`src/rtl/uart_rx_pkg.sv`:
```
// Shared constants and helpers for the UART receive engine.
package uart_rx_pkg;

  localparam logic [2:0] ST_IDLE    = 3'd0;
  localparam logic [2:0] ST_START   = 3'd1;
  localparam logic [2:0] ST_DATA    = 3'd2;
  localparam logic [2:0] ST_PARITY  = 3'd3;
  localparam logic [2:0] ST_STOP1   = 3'd4;
  localparam logic [2:0] ST_STOP2   = 3'd5;
  localparam logic [2:0] ST_WAIT_HI = 3'd6;

  localparam logic PAR_EVEN = 1'b0;
  localparam logic PAR_ODD  = 1'b1;

  localparam int MIN_PRESCALE = 4;

  function automatic logic maj3(input logic a, input logic b, input logic c);
    return (a & b) | (a & c) | (b & c);
  endfunction

  // Parity bit the transmitter should have sent for a data word whose XOR is x.
  function automatic logic exp_parity(input logic odd, input logic x);
    if (odd == PAR_ODD) return ~x;
    else if (odd == PAR_EVEN) return x;
    return x;
  endfunction

endpackage

```
`src/rtl/uart_rx_sampler.sv`:
```
// Oversampling edge counter with 3-point majority vote around mid-bit.
module uart_rx_sampler
  import uart_rx_pkg::*;
#(
  parameter int PRESC_W = 6
) (
  input  logic               clk,
  input  logic               rst,
  input  logic               clr,
  input  logic               run,
  input  logic               rxs,
  input  logic [PRESC_W-1:0] presc,
  output logic               tick,
  output logic               wrap,
  output logic               bit_val
);

  localparam logic [PRESC_W-1:0] ONE = PRESC_W'(1);

  logic [PRESC_W-1:0] cnt;
  logic [PRESC_W-1:0] half;
  logic               s_a, s_b;

  assign half = presc >> 1;
  assign wrap = run && (cnt == presc - ONE);
  assign tick = run && (cnt == half + ONE);
  // Third vote is the live sample taken on the decision cycle itself.
  assign bit_val = maj3(s_a, s_b, rxs);

  always_ff @(posedge clk) begin
    if (rst) begin
      cnt <= '0;
      s_a <= 1'b0;
      s_b <= 1'b0;
    end else begin
      if (clr) cnt <= '0;
      else if (run) cnt <= wrap ? '0 : cnt + ONE;
      if (run && cnt == half - ONE) s_a <= rxs;
      if (run && cnt == half) s_b <= rxs;
    end
  end

endmodule

```
`src/rtl/uart_rx_engine.sv`:
```
// UART receiver: synchroniser, frame FSM, deserialiser, parity/stop checks
// and a valid/ready output register with overrun detection.
module uart_rx_engine
  import uart_rx_pkg::*;
#(
  parameter int DATA_W  = 8,
  parameter int PRESC_W = 6
) (
  input  logic               clk,
  input  logic               rst,
  input  logic               rx_in,
  input  logic [PRESC_W-1:0] prescale,
  input  logic               par_en,
  input  logic               par_odd,
  input  logic               stop2,
  input  logic               rx_ready,
  output logic [DATA_W-1:0]  rx_data,
  output logic               rx_valid,
  output logic               par_err,
  output logic               frm_err,
  output logic               overrun,
  output logic               busy
);

  localparam int BC_W = $clog2(DATA_W + 1);

  logic               sync1, rxs;
  logic [2:0]         state, state_nx;
  logic [PRESC_W-1:0] presc_q;
  logic               par_en_q, par_odd_q, stop2_q;
  logic [BC_W-1:0]    bit_cnt;
  logic [DATA_W-1:0]  shifter;
  logic               tick, wrap, bit_val;
  logic               start_det, last_bit, par_bad;
  logic               deliver, perr, ferr, shift_en;

  always_ff @(posedge clk) begin
    if (rst) begin
      sync1 <= 1'b1;
      rxs   <= 1'b1;
    end else begin
      sync1 <= rx_in;
      rxs   <= sync1;
    end
  end

  assign start_det = (state == ST_IDLE) && !rxs;
  assign last_bit  = (bit_cnt == BC_W'(DATA_W - 1));
  assign par_bad   = (exp_parity(par_odd_q, ^shifter) != bit_val);

  always_ff @(posedge clk) begin
    if (rst) begin
      presc_q   <= '0;
      par_en_q  <= 1'b0;
      par_odd_q <= 1'b0;
      stop2_q   <= 1'b0;
    end else if (start_det) begin
      presc_q   <= (prescale < PRESC_W'(MIN_PRESCALE)) ? PRESC_W'(MIN_PRESCALE) : prescale;
      par_en_q  <= par_en;
      par_odd_q <= par_odd;
      stop2_q   <= stop2;
    end
  end

  uart_rx_sampler #(.PRESC_W(PRESC_W)) u_sampler (
    .clk     (clk),
    .rst     (rst),
    .clr     (start_det),
    .run     (state != ST_IDLE),
    .rxs     (rxs),
    .presc   (presc_q),
    .tick    (tick),
    .wrap    (wrap),
    .bit_val (bit_val)
  );

  always_ff @(posedge clk) begin
    if (rst) state <= ST_IDLE;
    else     state <= state_nx;
  end

  // Bit decisions happen at mid-bit ticks; bit-to-bit moves wait for the wrap.
  always_comb begin
    state_nx = state;
    case (state)
      ST_IDLE:    if (!rxs) state_nx = ST_START;
      ST_START:   if (tick && bit_val) state_nx = ST_IDLE;
                  else if (wrap) state_nx = ST_DATA;
      ST_DATA:    if (wrap && last_bit) state_nx = par_en_q ? ST_PARITY : ST_STOP1;
      ST_PARITY:  if (tick && par_bad) state_nx = ST_IDLE;
                  else if (wrap) state_nx = ST_STOP1;
      ST_STOP1:   if (tick && !bit_val) state_nx = ST_WAIT_HI;
                  else if (tick && !stop2_q) state_nx = ST_IDLE;
                  else if (wrap) state_nx = ST_STOP2;
      ST_STOP2:   if (tick) state_nx = bit_val ? ST_IDLE : ST_WAIT_HI;
      ST_WAIT_HI: if (rxs) state_nx = ST_IDLE;
      default:    state_nx = ST_IDLE;
    endcase
  end

  always_comb begin
    busy     = (state != ST_IDLE);
    shift_en = tick && (state == ST_DATA);
    perr     = tick && (state == ST_PARITY) && par_bad;
    ferr     = tick && !bit_val && (state == ST_STOP1 || state == ST_STOP2);
    deliver  = tick && bit_val &&
               ((state == ST_STOP1 && !stop2_q) || state == ST_STOP2);
  end

  always_ff @(posedge clk) begin
    if (rst) begin
      bit_cnt <= '0;
      shifter <= '0;
    end else begin
      if (start_det) bit_cnt <= '0;
      else if (state == ST_DATA && wrap) bit_cnt <= last_bit ? '0 : bit_cnt + 1'b1;
      // LSB arrives first, so after DATA_W shifts it sits in bit 0.
      if (shift_en) shifter <= {bit_val, shifter[DATA_W-1:1]};
    end
  end

  always_ff @(posedge clk) begin
    if (rst) begin
      rx_data  <= '0;
      rx_valid <= 1'b0;
      par_err  <= 1'b0;
      frm_err  <= 1'b0;
      overrun  <= 1'b0;
    end else begin
      par_err <= perr;
      frm_err <= ferr;
      overrun <= deliver && rx_valid && !rx_ready;
      if (deliver) begin
        if (!rx_valid || rx_ready) begin
          rx_data  <= shifter;
          rx_valid <= 1'b1;
        end
      end else if (rx_valid && rx_ready) begin
        rx_valid <= 1'b0;
      end
    end
  end

endmodule
```
`config.mk`:
```
export PLATFORM = asap7
export DESIGN_NAME = uart_rx_engine
export DESIGN_NICKNAME = d
export VERILOG_FILES = /design/src/rtl/uart_rx_pkg.sv /design/src/rtl/uart_rx_sampler.sv /design/src/rtl/uart_rx_engine.sv
export SDC_FILE = /design/constraint.sdc
export NUM_CORES = 1
export LEC_CHECK = 0
export BUFFER_PORTS_ARGS = -buffer_cell BUFx2_ASAP7_75t_R
export CORE_MARGIN = 1.5
export CORE_UTILIZATION = 62
export CORNER = WC
export DETAILED_ROUTE_END_ITERATION = 16
export GPL_ROUTABILITY_DRIVEN = 0
export GPL_TIMING_DRIVEN = 0
export PLACE_DENSITY = 0.87
export SETUP_SLACK_MARGIN = 20.0
export SLEW_MARGIN = 10
export SYNTH_ARGS = -nofsm -noshare
export SYNTH_HDL_FRONTEND = slang
export SYNTH_SLANG_ARGS = --single-unit
```
`constraint.sdc`:
```
# times in ps, capacitances in fF
create_clock -name clk -period 1540 [get_ports clk]
set_clock_uncertainty 10 [all_clocks]
set_input_delay 308 -clock clk [delete_from_list [all_inputs] [get_ports clk]]
set_output_delay 308 -clock clk [all_outputs]
set_load 2 [all_outputs]
```
==> reports/qor.yml, run 1 <==
placeableCoreArea_um2: 63.4
synth_nets: 344
hold_class: "reg -> reg"
cts.sinks: 46
setup_viol: 0
maxCapViolations: 0
drt_iter0_markers: 91
grt_pass1_wl_um: 1180
seq_area_frac_synth_pct: 32.8
reg2reg_slack_ps: 865
cts-hold-fix-buffers: 0
postCtsSetupBuffers: 0
post-dp-hpwl_um: 533
area_growth_pct: 10.3
via_per_inst: 6.89
hold_slack_ps: 56.3
io_buffers: 24
slew_headroom_pct: 62.9
ff_latch_area_um2: 13.4
synth_cells: 331
cts_buffers: 5
routed_wl_um: 707
worst_pin_slew_ps: 119
mostFrequentLayoutCells: "BUFx2 (62), DFFHQNx1 (46), INVx1 (42), OA211x2 (28), AO21x1 (25)"
drt-m2-wl_um: 276
start_util_pct: 64.5
cts_tree: "done"
timing.rr.start: "presc_q[4]$_SDFFE_PP0P_"
reg2reg_depth: 11
worst-setup-path-type: "reg -> out"
post_cts_resized: 0
fmax_mhz: 1470
die_w_um: 11.1
crit_fanout: 8
grt_max_degree: 16
mostFrequentLayoutCell: "BUFx2"
ys.flop_type: "DFFHQNx1"
status: "finished clean"
n_antenna_cell: 0
cts.clk_slew.worst_paths_ps: 72
fillers: 347
die_h_um: 11.1
multi_input_area_um2: 21.8
ys_ff_latch: 46
synth_cell_types: 33
drc: 0
startpoint_type: "flop"
clk_latency_ps: 87
peakVddDrop_v: 0.000716
yosysWarnings: 1
m3_length_um: 340
rsz0062_at_grt: "false"
power.density_nw_per_um2: 2150
p_leak_nw: 670
cp_data_arrival_time_ps: 363
r2r-end: "rx_data[5]$_SDFFE_PP0P_"
drive_gt1_share_pct: 43.5
htree_levels: 2
period_share_pct: 44.2
grt_pass1_vias: 2605
async_flop_share_pct: 0
ios: 26
crit_path_end_kind: "output pin"
wl_per_cell_um: 1.68
cts-root-buf: "BUFx2"
hold_start: "sync1$_SDFF_PP1_"
grt_use_total_pct: 7.10
syn_area_um2: 40.9
ant_nets: 0
hold-path-endpoint: "rxs$_SDFF_PP1_"
rows: 29
first_pass_iters: 4
drv_slew: 0
cts.path.max_buffers: 2
cp.required_ps: 1222
min_period_ps: 681
num_vias: 2902
finalHoldViolCount: 0
nets: 375
syn_area_per_cell_um2: 0.124
fin_setup_tns_ps: 0
overflow: 0
wl_m4_um: 76
hold_depth: 1
dieArea_um2: 124
==> layer usage <==
| metal | part of all wire, % | GRT usage (%) |
|---|---|---|
| M7 | 0 | 0 |
| M6 | 0 | 0 |
| M5 | 1.8 | 1.48 |
| M4 | 11 | 2.24 |
| M3 | 48 | 14.1 |
| M2 | 39 | 16.4 |
==> metrics by stage <==
step	utilization [%]	std cells	cell area, µm²	total power, mW	setup WS, ps
after global placement	70.0	413	44.4	0.0819	879
after detailed placement	70.0	413	44.4	0.0825	879
after CTS	71.1	421	45.1	0.0967	862
after floorplan	-	331	40.9	0.0768	908
after global routing	71.1	421	45.1	0.0999	843
final	71.1	421	45.1	0.0969	859
==> cell usage after synthesis (all sizes together), types with 7 or more instances <==
master,instances,area (µm²)
DFFHQN,46,13.4
BUF,43,3.86
INV,43,1.90
OA211,28,3.27
AO21,26,2.29
NAND2,21,1.84
AND3,19,1.66
OR3,14,1.22
XNOR2,13,2.08
XOR2,13,2.08
AND2,12,1.05
OAI21,8,0.933
OR4,7,0.744
==> worst max path at each step <==
stage / slack [ps] / depth (start not counted) / end / from
3_5_place_dp: 879 / 11 / rx_data[5]$_SDFFE_PP0P_ / presc_q[4]$_SDFFE_PP0P_
3_3_place_gp: 879 / 11 / rx_data[4]$_SDFFE_PP0P_ / presc_q[3]$_SDFFE_PP0P_
2_1_floorplan: 908 / 11 / rx_data[4]$_SDFFE_PP0P_ / presc_q[3]$_SDFFE_PP0P_
4_1_cts: 862 / 4 / busy / state[1]$_SDFFE_PP0P_
5_1_grt: 843 / 4 / busy / state[1]$_SDFFE_PP0P_
6_report: 859 / 4 / busy / state[2]$_SDFFE_PP0P_
==> kinds of logic (layout without fill, tap and decap cells) <==
kind of cell    count (synthesis)  count (layout)  share of synthesized area [%]
buf+inv                        86             118                           14.1
flops                          46              46                           32.8
fa+ha+maj                       1               1                          0.321
xor+xnor                       26              26                           10.2
compound gates                 82              82                           22.4
simple gates                   90              90                           20.2
==> worst max-delay path, stage by stage, from the launching register on <==
cell and delay, ps:
DFFHQNx1 87, BUFx2 47, AND3x1 60, INVx1 37, BUFx2 44
==> state kept, by name, summed over array words and instances, names as in the netlist, 3 cells and up <==
| name | flops |
|---|---|
| rx_data | 8 |
| shifter | 8 |
| presc_q | 6 |
| u_sampler.cnt | 6 |
| bit_cnt | 4 |
| state | 3 |
==> where the power goes <==
part	switching, mW	total (mW)	internal [mW]
Clock	0.00952	0.0150	0.00543
Combinational	0.0245	0.0473	0.0223
Sequential	0.00199	0.0345	0.0324
Total	0.0360	0.0969	0.0601
==> cell type report <==
type | instances | area share [%]
plain buffers | 43 | 8.56
clock buffers | 6 | 1.26
clock inverters | 2 | 0.420
inverters | 43 | 4.20
multi-input cells | 199 | 48.2
flip-flops and latches | 46 | 29.7
well taps | 58 | 3.75
repair buffers | 24 | 3.88
Power figures use the tool's default switching activity.
==> inputs of run 2 (changes only) <==
ABC_AREA = 1   (was not set)
CORE_UTILIZATION = 54   (was 62)
PLACE_DENSITY = 0.81   (was 0.87)
clock period = 610 ps   (was 1540 ps; I/O delays follow)
==> reports/qor.yml, run 2 <==
fmax_mhz: 1790
cpPeakStageDelay_ps: 117  # was 87 ps
synth_common_cells: "INVx1 (63), DFFHQNx1 (46), NAND2x1 (30), OA21x2 (29), AOI21x1 (23)"  # was DFFHQNx1 (46), INVx1 (42), BUFx2 (33), OA211x2 (28), AO21x1 (25)
fillers: 401  # was 347
overflow: 0  # unchanged
sw_frac_of_total_pct: 36.2  # was 37.2%
min_period_ps: 557
timing.rr.start: "u_sampler.cnt[2]$_SDFFE_PP0P_"  # was presc_q[4]$_SDFFE_PP0P_
hold_depth: 2  # was 1
worst_pin_slew_ps: 132  # was 119 ps
die_w_um: 11.9  # was 11.1 µm
critPathBufInv: 2  # was 3
drive_gt1_share_pct: 33.9  # was 43.5%
mostFrequentLayoutCells: "INVx1 (63), DFFHQNx1 (46), BUFx2 (40), NAND2x1 (30), OA21x2 (29)"  # was BUFx2 (62), DFFHQNx1 (46), INVx1 (42), OA211x2 (28), AO21x1 (25)
yosysWarnings: 1  # unchanged
status: "finished clean"  # unchanged
nets: 396  # was 375
dieArea_um2: 142  # was 124 µm²
ios: 26  # unchanged
drt_iter0_markers: 30  # was 91
n_antenna_cell: 0  # unchanged
critPathTopFamily: "simple AND/OR/NAND/NOR gates"  # was buffers and inverters
start_util_pct: 56.2  # was 64.5%
finalHoldViolCount: 0  # unchanged
fin_setup_tns_ps: 0  # unchanged
ant_nets: 0  # unchanged
via_per_inst: 6.15  # was 6.89
grt_pass1_vias: 2668  # was 2605
ys.flop_type: "DFFHQNx1"  # unchanged
synthMostInstantiatedCell: "INVx1"  # was DFFHQNx1
pwr-share-clk_pct: 19.5  # was 15.5%
setup_viol: 0  # unchanged
synth_top_area_share_pct: 31.2  # was 32.8%
mostFrequentLayoutCell: "INVx1"  # was BUFx2
combPwrFrac_pct: 39.3  # was 48.9%
routed_wl_um: 700  # was 707 µm
ys_ff_latch: 46  # unchanged
die_h_um: 11.9  # was 11.1 µm
fin_util_pct: 61.9  # was 71.1%
r2r-end: "shifter[7]$_SDFFE_PP0P_"  # was rx_data[5]$_SDFFE_PP0P_
hold_start: "rst"  # was sync1$_SDFF_PP1_
period_share_pct: 91.4
cts-hold-fix-buffers: 0  # unchanged
io_buffers: 24  # unchanged
placeableCoreArea_um2: 76.5  # was 63.4 µm²
wl_per_cell_um: 1.56  # was 1.68 µm
cts.sinks: 46  # unchanged
cp_data_arrival_time_ps: 615  # was 363 ps
crit_path_end_kind: "flop"  # was output pin
syn_area_um2: 43.0  # was 40.9 µm²
netlist_top_cells_area: "DFFHQNx1 (31%), OA21x2 (6.9%), INVx1 (6.4%)"  # was DFFHQNx1 (33%), OA211x2 (8.0%), BUFx2 (5.9%)
grt_max_degree: 16  # unchanged
path_cells: "INVx1 -> NAND2x1 -> NAND2x1 -> NAND2x1 -> NAND2x1 -> NOR2x1 -> NAND2x2 -> NOR2x1 -> INVx2 -> OA21x2 -> OA21x2"  # was BUFx2 -> AND3x1 -> INVx1 -> BUFx2
reg2reg_slack_ps: 53  # was 865 ps
crit_top_cell: "NAND2x1"  # was BUFx2
slowest_stage: "DFFHQNx1"  # unchanged
yosysTopAreaCell: "DFFHQNx1"  # unchanged
power.density_nw_per_um2: 4100  # was 2150 nW/µm²
hold-path-endpoint: "state[0]$_SDFFE_PP0P_"  # was rxs$_SDFF_PP1_
area_growth_pct: 10.2  # was 10.3%
maxCapViolations: 0  # unchanged
htree_levels: 2  # unchanged
slew_headroom_pct: 58.8  # was 62.9%
p_int_mw: 0.123  # was 0.0601 mW
synth_cells: 352  # was 331
seq_area_frac_synth_pct: 31.2  # was 32.8%
cts-root-buf: "BUFx2"  # unchanged
cp.required_ps: 668  # was 1222 ps
worst-setup-path-type: "reg -> reg"  # was reg -> out
cts.clk_slew.worst_paths_ps: 72  # about the same
async_flop_share_pct: 0  # unchanged
startpoint_type: "flop"  # unchanged
post_cts_resized: 0  # unchanged
hold_class: "in -> reg"  # was reg -> reg
cts.path.max_buffers: 2  # unchanged
drv_slew: 0  # unchanged
syn_area_per_cell_um2: 0.122  # was 0.124 µm²
peakVddDrop_v: 0.00105  # was 0.000716 V
reg2reg_depth: 11  # unchanged
cts_buffers: 5  # unchanged
place_area_um2: 46.6  # was 44.4 µm²
num_vias: 2756  # was 2902
rows: 32  # was 29
synth_cell_types: 34  # was 33
postCtsSetupBuffers: 0  # unchanged
clk_latency_ps: 87  # about the same
post-dp-hpwl_um: 576  # was 533 µm
pwr-share-seq_pct: 41.3  # was 35.7%
grt_use_total_pct: 6.37  # was 7.10%
design_area_um2: 47.4  # was 45.1 µm²
first_pass_iters: 2  # was 4
p_leak_nw: 638  # was 670 nW
rsz0062_at_grt: "false"  # unchanged
cts_tree: "done"  # unchanged
drc: 0  # unchanged
power.net_switching_mw: 0.0704  # was 0.0360 mW
top_regs: "rx_data (8), shifter (8)"  # unchanged
synth_nets: 365  # was 344
crit_fanout: 9  # was 8
grt_pass1_wl_um: 1180  # unchanged
[run 2: cell types whose count changed after synthesis, sizes merged, moves of 8 or more]
cell,change
BUF,-25
INV,+25
OA21,+23
OA211,-23
AOI21,+20
AO21,-17
NOR2,+17
NAND2,+14
OAI21,+12
OR3,-9
XNOR2,-8
[run 2: cell type report]
type                            count  area, µm²  share of cell area [%]
Inverter                           68       3.08                    6.50
Sequential cell                    46       13.4                    28.3
Buffer                             18       2.11                    4.46
Multi-Input combinational cell    220       24.4                    51.5
Timing Repair Buffer               24       1.75                    3.69
Clock buffer                        6      0.569                    1.20
Tap cell                           64       1.87                    3.94
Clock inverter                      2      0.190                   0.400
[run 2: per-stage QoR]
stage	hold WS, ps	std cells	setup WS [ps]	power (mW)
after detailed placement	58.5	440	59.2	0.159
after global placement	57.7	440	67.5	0.158
after CTS	39.8	448	49.2	0.195
final	41.0	448	52.7	0.194
after floorplan	57.4	352	109	0.151
after global routing	35.1	448	30.2	0.201
[run 2: kinds of logic after synthesis]
kind of cell | synth area share [%]
xor+xnor | 7.97
flops | 31.2
fa+ha+maj | 0.305
simple gates | 25.0
compound gates | 23.4
buf+inv | 12.1
[run 2: metal layers]
| layer | up-vias | routed length [µm] | GRT usage (%) |
|---|---|---|---|
| M1 | 1166 | - | - |
| M2 | 1446 | 288 | 14.5 |
| M3 | 121 | 328 | 12.6 |
| M4 | 23 | 61 | 2.13 |
| M5 | 0 | 21 | 1.66 |
| M6 | 0 | 0 | 0 |
| M7 | - | 0 | 0 |
[run 2: power groups by stage]
stage	Clock (mW)	Sequential, mW	Combinational [mW]
global route	0.0407	0.0806	0.0801
detailed placement	0	0.0832	0.0763
finish	0.0378	0.0802	0.0763
global placement	0	0.0831	0.0753
floorplan	0	0.0828	0.0685
CTS	0.0385	0.0802	0.0765
[run 2: worst register-to-register path: stages (launching register included)]
cell,delay (ps)
DFFHQNx1,117
INVx1,44
NAND2x1,26
NAND2x1,37
NAND2x1,36
NAND2x1,31
NOR2x1,25
NAND2x2,35
NOR2x1,57
INVx2,47
OA21x2,44
OA21x2,31
[run 2: worst max-delay path by stage]
stage | startpoint | end | cells after the start
6_report | u_sampler.cnt[2]$_SDFFE_PP0P_ | shifter[7]$_SDFFE_PP0P_ | 11
5_1_grt | u_sampler.cnt[2]$_SDFFE_PP0P_ | shifter[7]$_SDFFE_PP0P_ | 11
4_1_cts | u_sampler.cnt[2]$_SDFFE_PP0P_ | shifter[7]$_SDFFE_PP0P_ | 11
3_5_place_dp | u_sampler.cnt[2]$_SDFFE_PP0P_ | shifter[7]$_SDFFE_PP0P_ | 11
3_3_place_gp | u_sampler.cnt[2]$_SDFFE_PP0P_ | shifter[7]$_SDFFE_PP0P_ | 11
2_1_floorplan | presc_q[1]$_SDFFE_PP0P_ | bit_cnt[2]$_SDFFE_PP0P_ | 10
==> inputs of run 3 (changes only) <==
BUFFER_PORTS_ARGS = not set   (was -buffer_cell BUFx2_ASAP7_75t_R)
CORE_UTILIZATION = 57   (was 54)
DONT_BUFFER_PORTS = 1   (was not set)
RECOVER_POWER = 100   (was not set)
==> reports/qor.yml, run 3 (synthesis results as in run 2) <==
crit_fanout: 10  # was 9
grt_pass1_wl_um: 1120  # was 1180 µm
drc: 0  # unchanged
dp_cells: 414  # was 440
power.density_nw_per_um2: 4390  # was 4100 nW/µm²
start_util_pct: 59.4  # was 56.2%
startpoint_type: "flop"  # unchanged
placeableCoreArea_um2: 72.3  # was 76.5 µm²
finalPower_mw: 0.200  # was 0.194 mW
maxCapViolations: 0  # unchanged
design_area_um2: 45.5  # was 47.4 µm²
worst_pin_slew_ps: 125  # was 132 ps
pre_cts_ws_ps: 64.0  # was 59.2 ps
ios: 26  # unchanged
io_buffers: 0  # was 24
min_period_ps: 575  # was 557 ps
die_h_um: 11.7  # was 11.9 µm
path_cells: "INVx1 -> NOR2x1 -> INVx1 -> AND2x2 -> AOI21x1 -> NAND2x1 -> NOR2x1 -> NAND2x2 -> AO21x1 -> OR2x2 -> BUFx6f -> BUFx12f -> OAI21x1 -> AOI21x1"  # was INVx1 -> NAND2x1 -> NAND2x1 -> NAND2x1 -> NAND2x1 -> NOR2x1 -> NAND2x2 -> NOR2x1 -> INVx2 -> OA21x2 -> OA21x2
drive_gt1_share_pct: 28.1  # was 33.9%
overflow: 0  # unchanged
top_regs: "rx_data (8), shifter (8)"  # unchanged
fin_setup_tns_ps: 0  # unchanged
post_cts_resized: 0  # unchanged
cts.clk_slew.worst_paths_ps: 70  # was 72 ps
cp_data_arrival_time_ps: 630  # was 615 ps
setup_slack_ps: 35.5  # was 52.7 ps
cts.path.max_buffers: 2  # unchanged
die_w_um: 11.7  # was 11.9 µm
cts_buffers: 5  # unchanged
p_leak_nw: 599  # was 638 nW
critPathBufInv: 4  # was 2
period_share_pct: 94.2  # was 91.4%
ant_nets: 0  # unchanged
postCtsSetupBuffers: 0  # unchanged
dieArea_um2: 136  # was 142 µm²
r2r-end: "rx_data[5]$_SDFFE_PP0P_"  # was shifter[7]$_SDFFE_PP0P_
sw_frac_of_total_pct: 34.2  # was 36.2%
cts_tree: "done"  # unchanged
area_growth_pct: 5.94  # was 10.2%
via_per_inst: 6.44  # was 6.15
rows: 31  # was 32
critPathTopFamily: "simple AND/OR/NAND/NOR gates"  # unchanged
cts-hold-fix-buffers: 0  # unchanged
crit_path_end_kind: "flop"  # unchanged
mostFrequentLayoutCells: "INVx1 (66), DFFHQNx1 (46), NAND2x1 (31), OA21x2 (29), AOI21x1 (23)"  # was INVx1 (63), DFFHQNx1 (46), BUFx2 (40), NAND2x1 (30), OA21x2 (29)
cp.required_ps: 665  # was 668 ps
routed_wl_um: 666  # was 700 µm
power.net_switching_mw: 0.0683  # was 0.0704 mW
cts-root-buf: "BUFx2"  # unchanged
mostFrequentLayoutCell: "INVx1"  # unchanged
endpoint: "rx_data[5]$_SDFFE_PP0P_"  # was shifter[7]$_SDFFE_PP0P_
setup_viol: 0  # unchanged
pwr-share-seq_pct: 40.1  # was 41.3%
startpoint: "presc_q[1]$_SDFFE_PP0P_"  # was u_sampler.cnt[2]$_SDFFE_PP0P_
path_depth: 14  # was 11
peakVddDrop_v: 0.00141  # was 0.00105 V
p_int_mw: 0.131  # was 0.123 mW
worst-setup-path-type: "reg -> reg"  # unchanged
drv_slew: 0  # unchanged
post-dp-hpwl_um: 557  # was 576 µm
fmax_mhz: 1740  # was 1790 MHz
htree_levels: 2  # unchanged
status: "finished clean"  # unchanged
n_antenna_cell: 0  # unchanged
finalHoldViolCount: 0  # unchanged
nets: 372  # was 396
clk_latency_ps: 86  # was 87 ps
first_pass_iters: 2  # unchanged
cpPeakStageDelay_ps: 116  # was 117 ps
fin_util_pct: 63.0  # was 61.9%
hold_slack_ps: 23.5  # was 41.0 ps
place_area_um2: 44.8  # was 46.6 µm²
rsz0062_at_grt: "false"  # unchanged
num_vias: 2719  # was 2756
grt_max_degree: 16  # unchanged
pwr-share-clk_pct: 23.3  # was 19.5%
timing.rr.start: "presc_q[1]$_SDFFE_PP0P_"  # was u_sampler.cnt[2]$_SDFFE_PP0P_
cts.sinks: 46  # unchanged
wl_per_cell_um: 1.58  # was 1.56 µm
slew_headroom_pct: 61.1  # was 58.8%
combPwrFrac_pct: 36.5  # was 39.3%
grt_use_total_pct: 6.22  # was 6.37%
reg2reg_depth: 14  # was 11
hold_class: "in -> reg"  # unchanged
drt_iter0_markers: 77  # was 30
reg2reg_slack_ps: 35  # was 53 ps
slowest_stage: "DFFHQNx1"  # unchanged
grt_pass1_vias: 2510  # was 2668
final_cells: 422  # was 448
[run 3: cell types whose count changed in the layout (fill, tap and decap cells not counted), moves of 2 or more]
cell / delta
BUFx2: -23
INVx1: +3
INVx2: -3
BUFx10: -2
[run 3: area by class of cell]
class	count	area, µm²
well taps	62	1.81
clock buffers	7	0.919
multi-input cells	220	24.3
clock inverters	1	0.117
fillers	391	26.8
inverters	68	3.03
plain buffers	18	1.98
flip-flops and latches	46	13.4
[run 3: worst register-to-register path, stage by stage, from the launching register on]
cell and delay [ps]:
DFFHQNx1 116, INVx1 51, NOR2x1 26, INVx1 26
AND2x2 40, AOI21x1 17, NAND2x1 20, NOR2x1 44
NAND2x2 33, AO21x1 33, OR2x2 33, BUFx6f 31
BUFx12f 33, OAI21x1 19, AOI21x1 23
[run 3: how the worst min path moves through the flow]
stage                startpoint                to  slack (ps)  cells after the start
4_1_cts                   rx_in  sync1$_SDFF_PP1_          21                      1
3_3_place_gp   sync1$_SDFF_PP1_    rxs$_SDFF_PP1_          59                      1
3_5_place_dp   sync1$_SDFF_PP1_    rxs$_SDFF_PP1_          59                      1
6_report                  rx_in  sync1$_SDFF_PP1_          23                      1
2_1_floorplan  sync1$_SDFF_PP1_    rxs$_SDFF_PP1_          57                      1
5_1_grt                   rx_in  sync1$_SDFF_PP1_          14                      1
[run 3: layer usage]
layer | vias to the layer above | routed length, µm | GRT usage, %
M1 | 1119 | - | -
M2 | 1450 | 276 | 14.1
M3 | 127 | 312 | 12.2
M4 | 23 | 58 | 2.26
M5 | 0 | 19 | 1.70
M6 | 0 | 0 | 0
M7 | - | 0 | 0
[run 3: power groups by stage]
| stage | Sequential [mW] | Combinational, mW | Clock, mW |
|---|---|---|---|
| finish | 0.0802 | 0.0730 | 0.0466 |
| global route | 0.0805 | 0.0765 | 0.0490 |
| CTS | 0.0802 | 0.0744 | 0.0471 |
| detailed placement | 0.0832 | 0.0741 | 0 |
| global placement | 0.0832 | 0.0734 | 0 |
| floorplan | 0.0828 | 0.0685 | 0 |
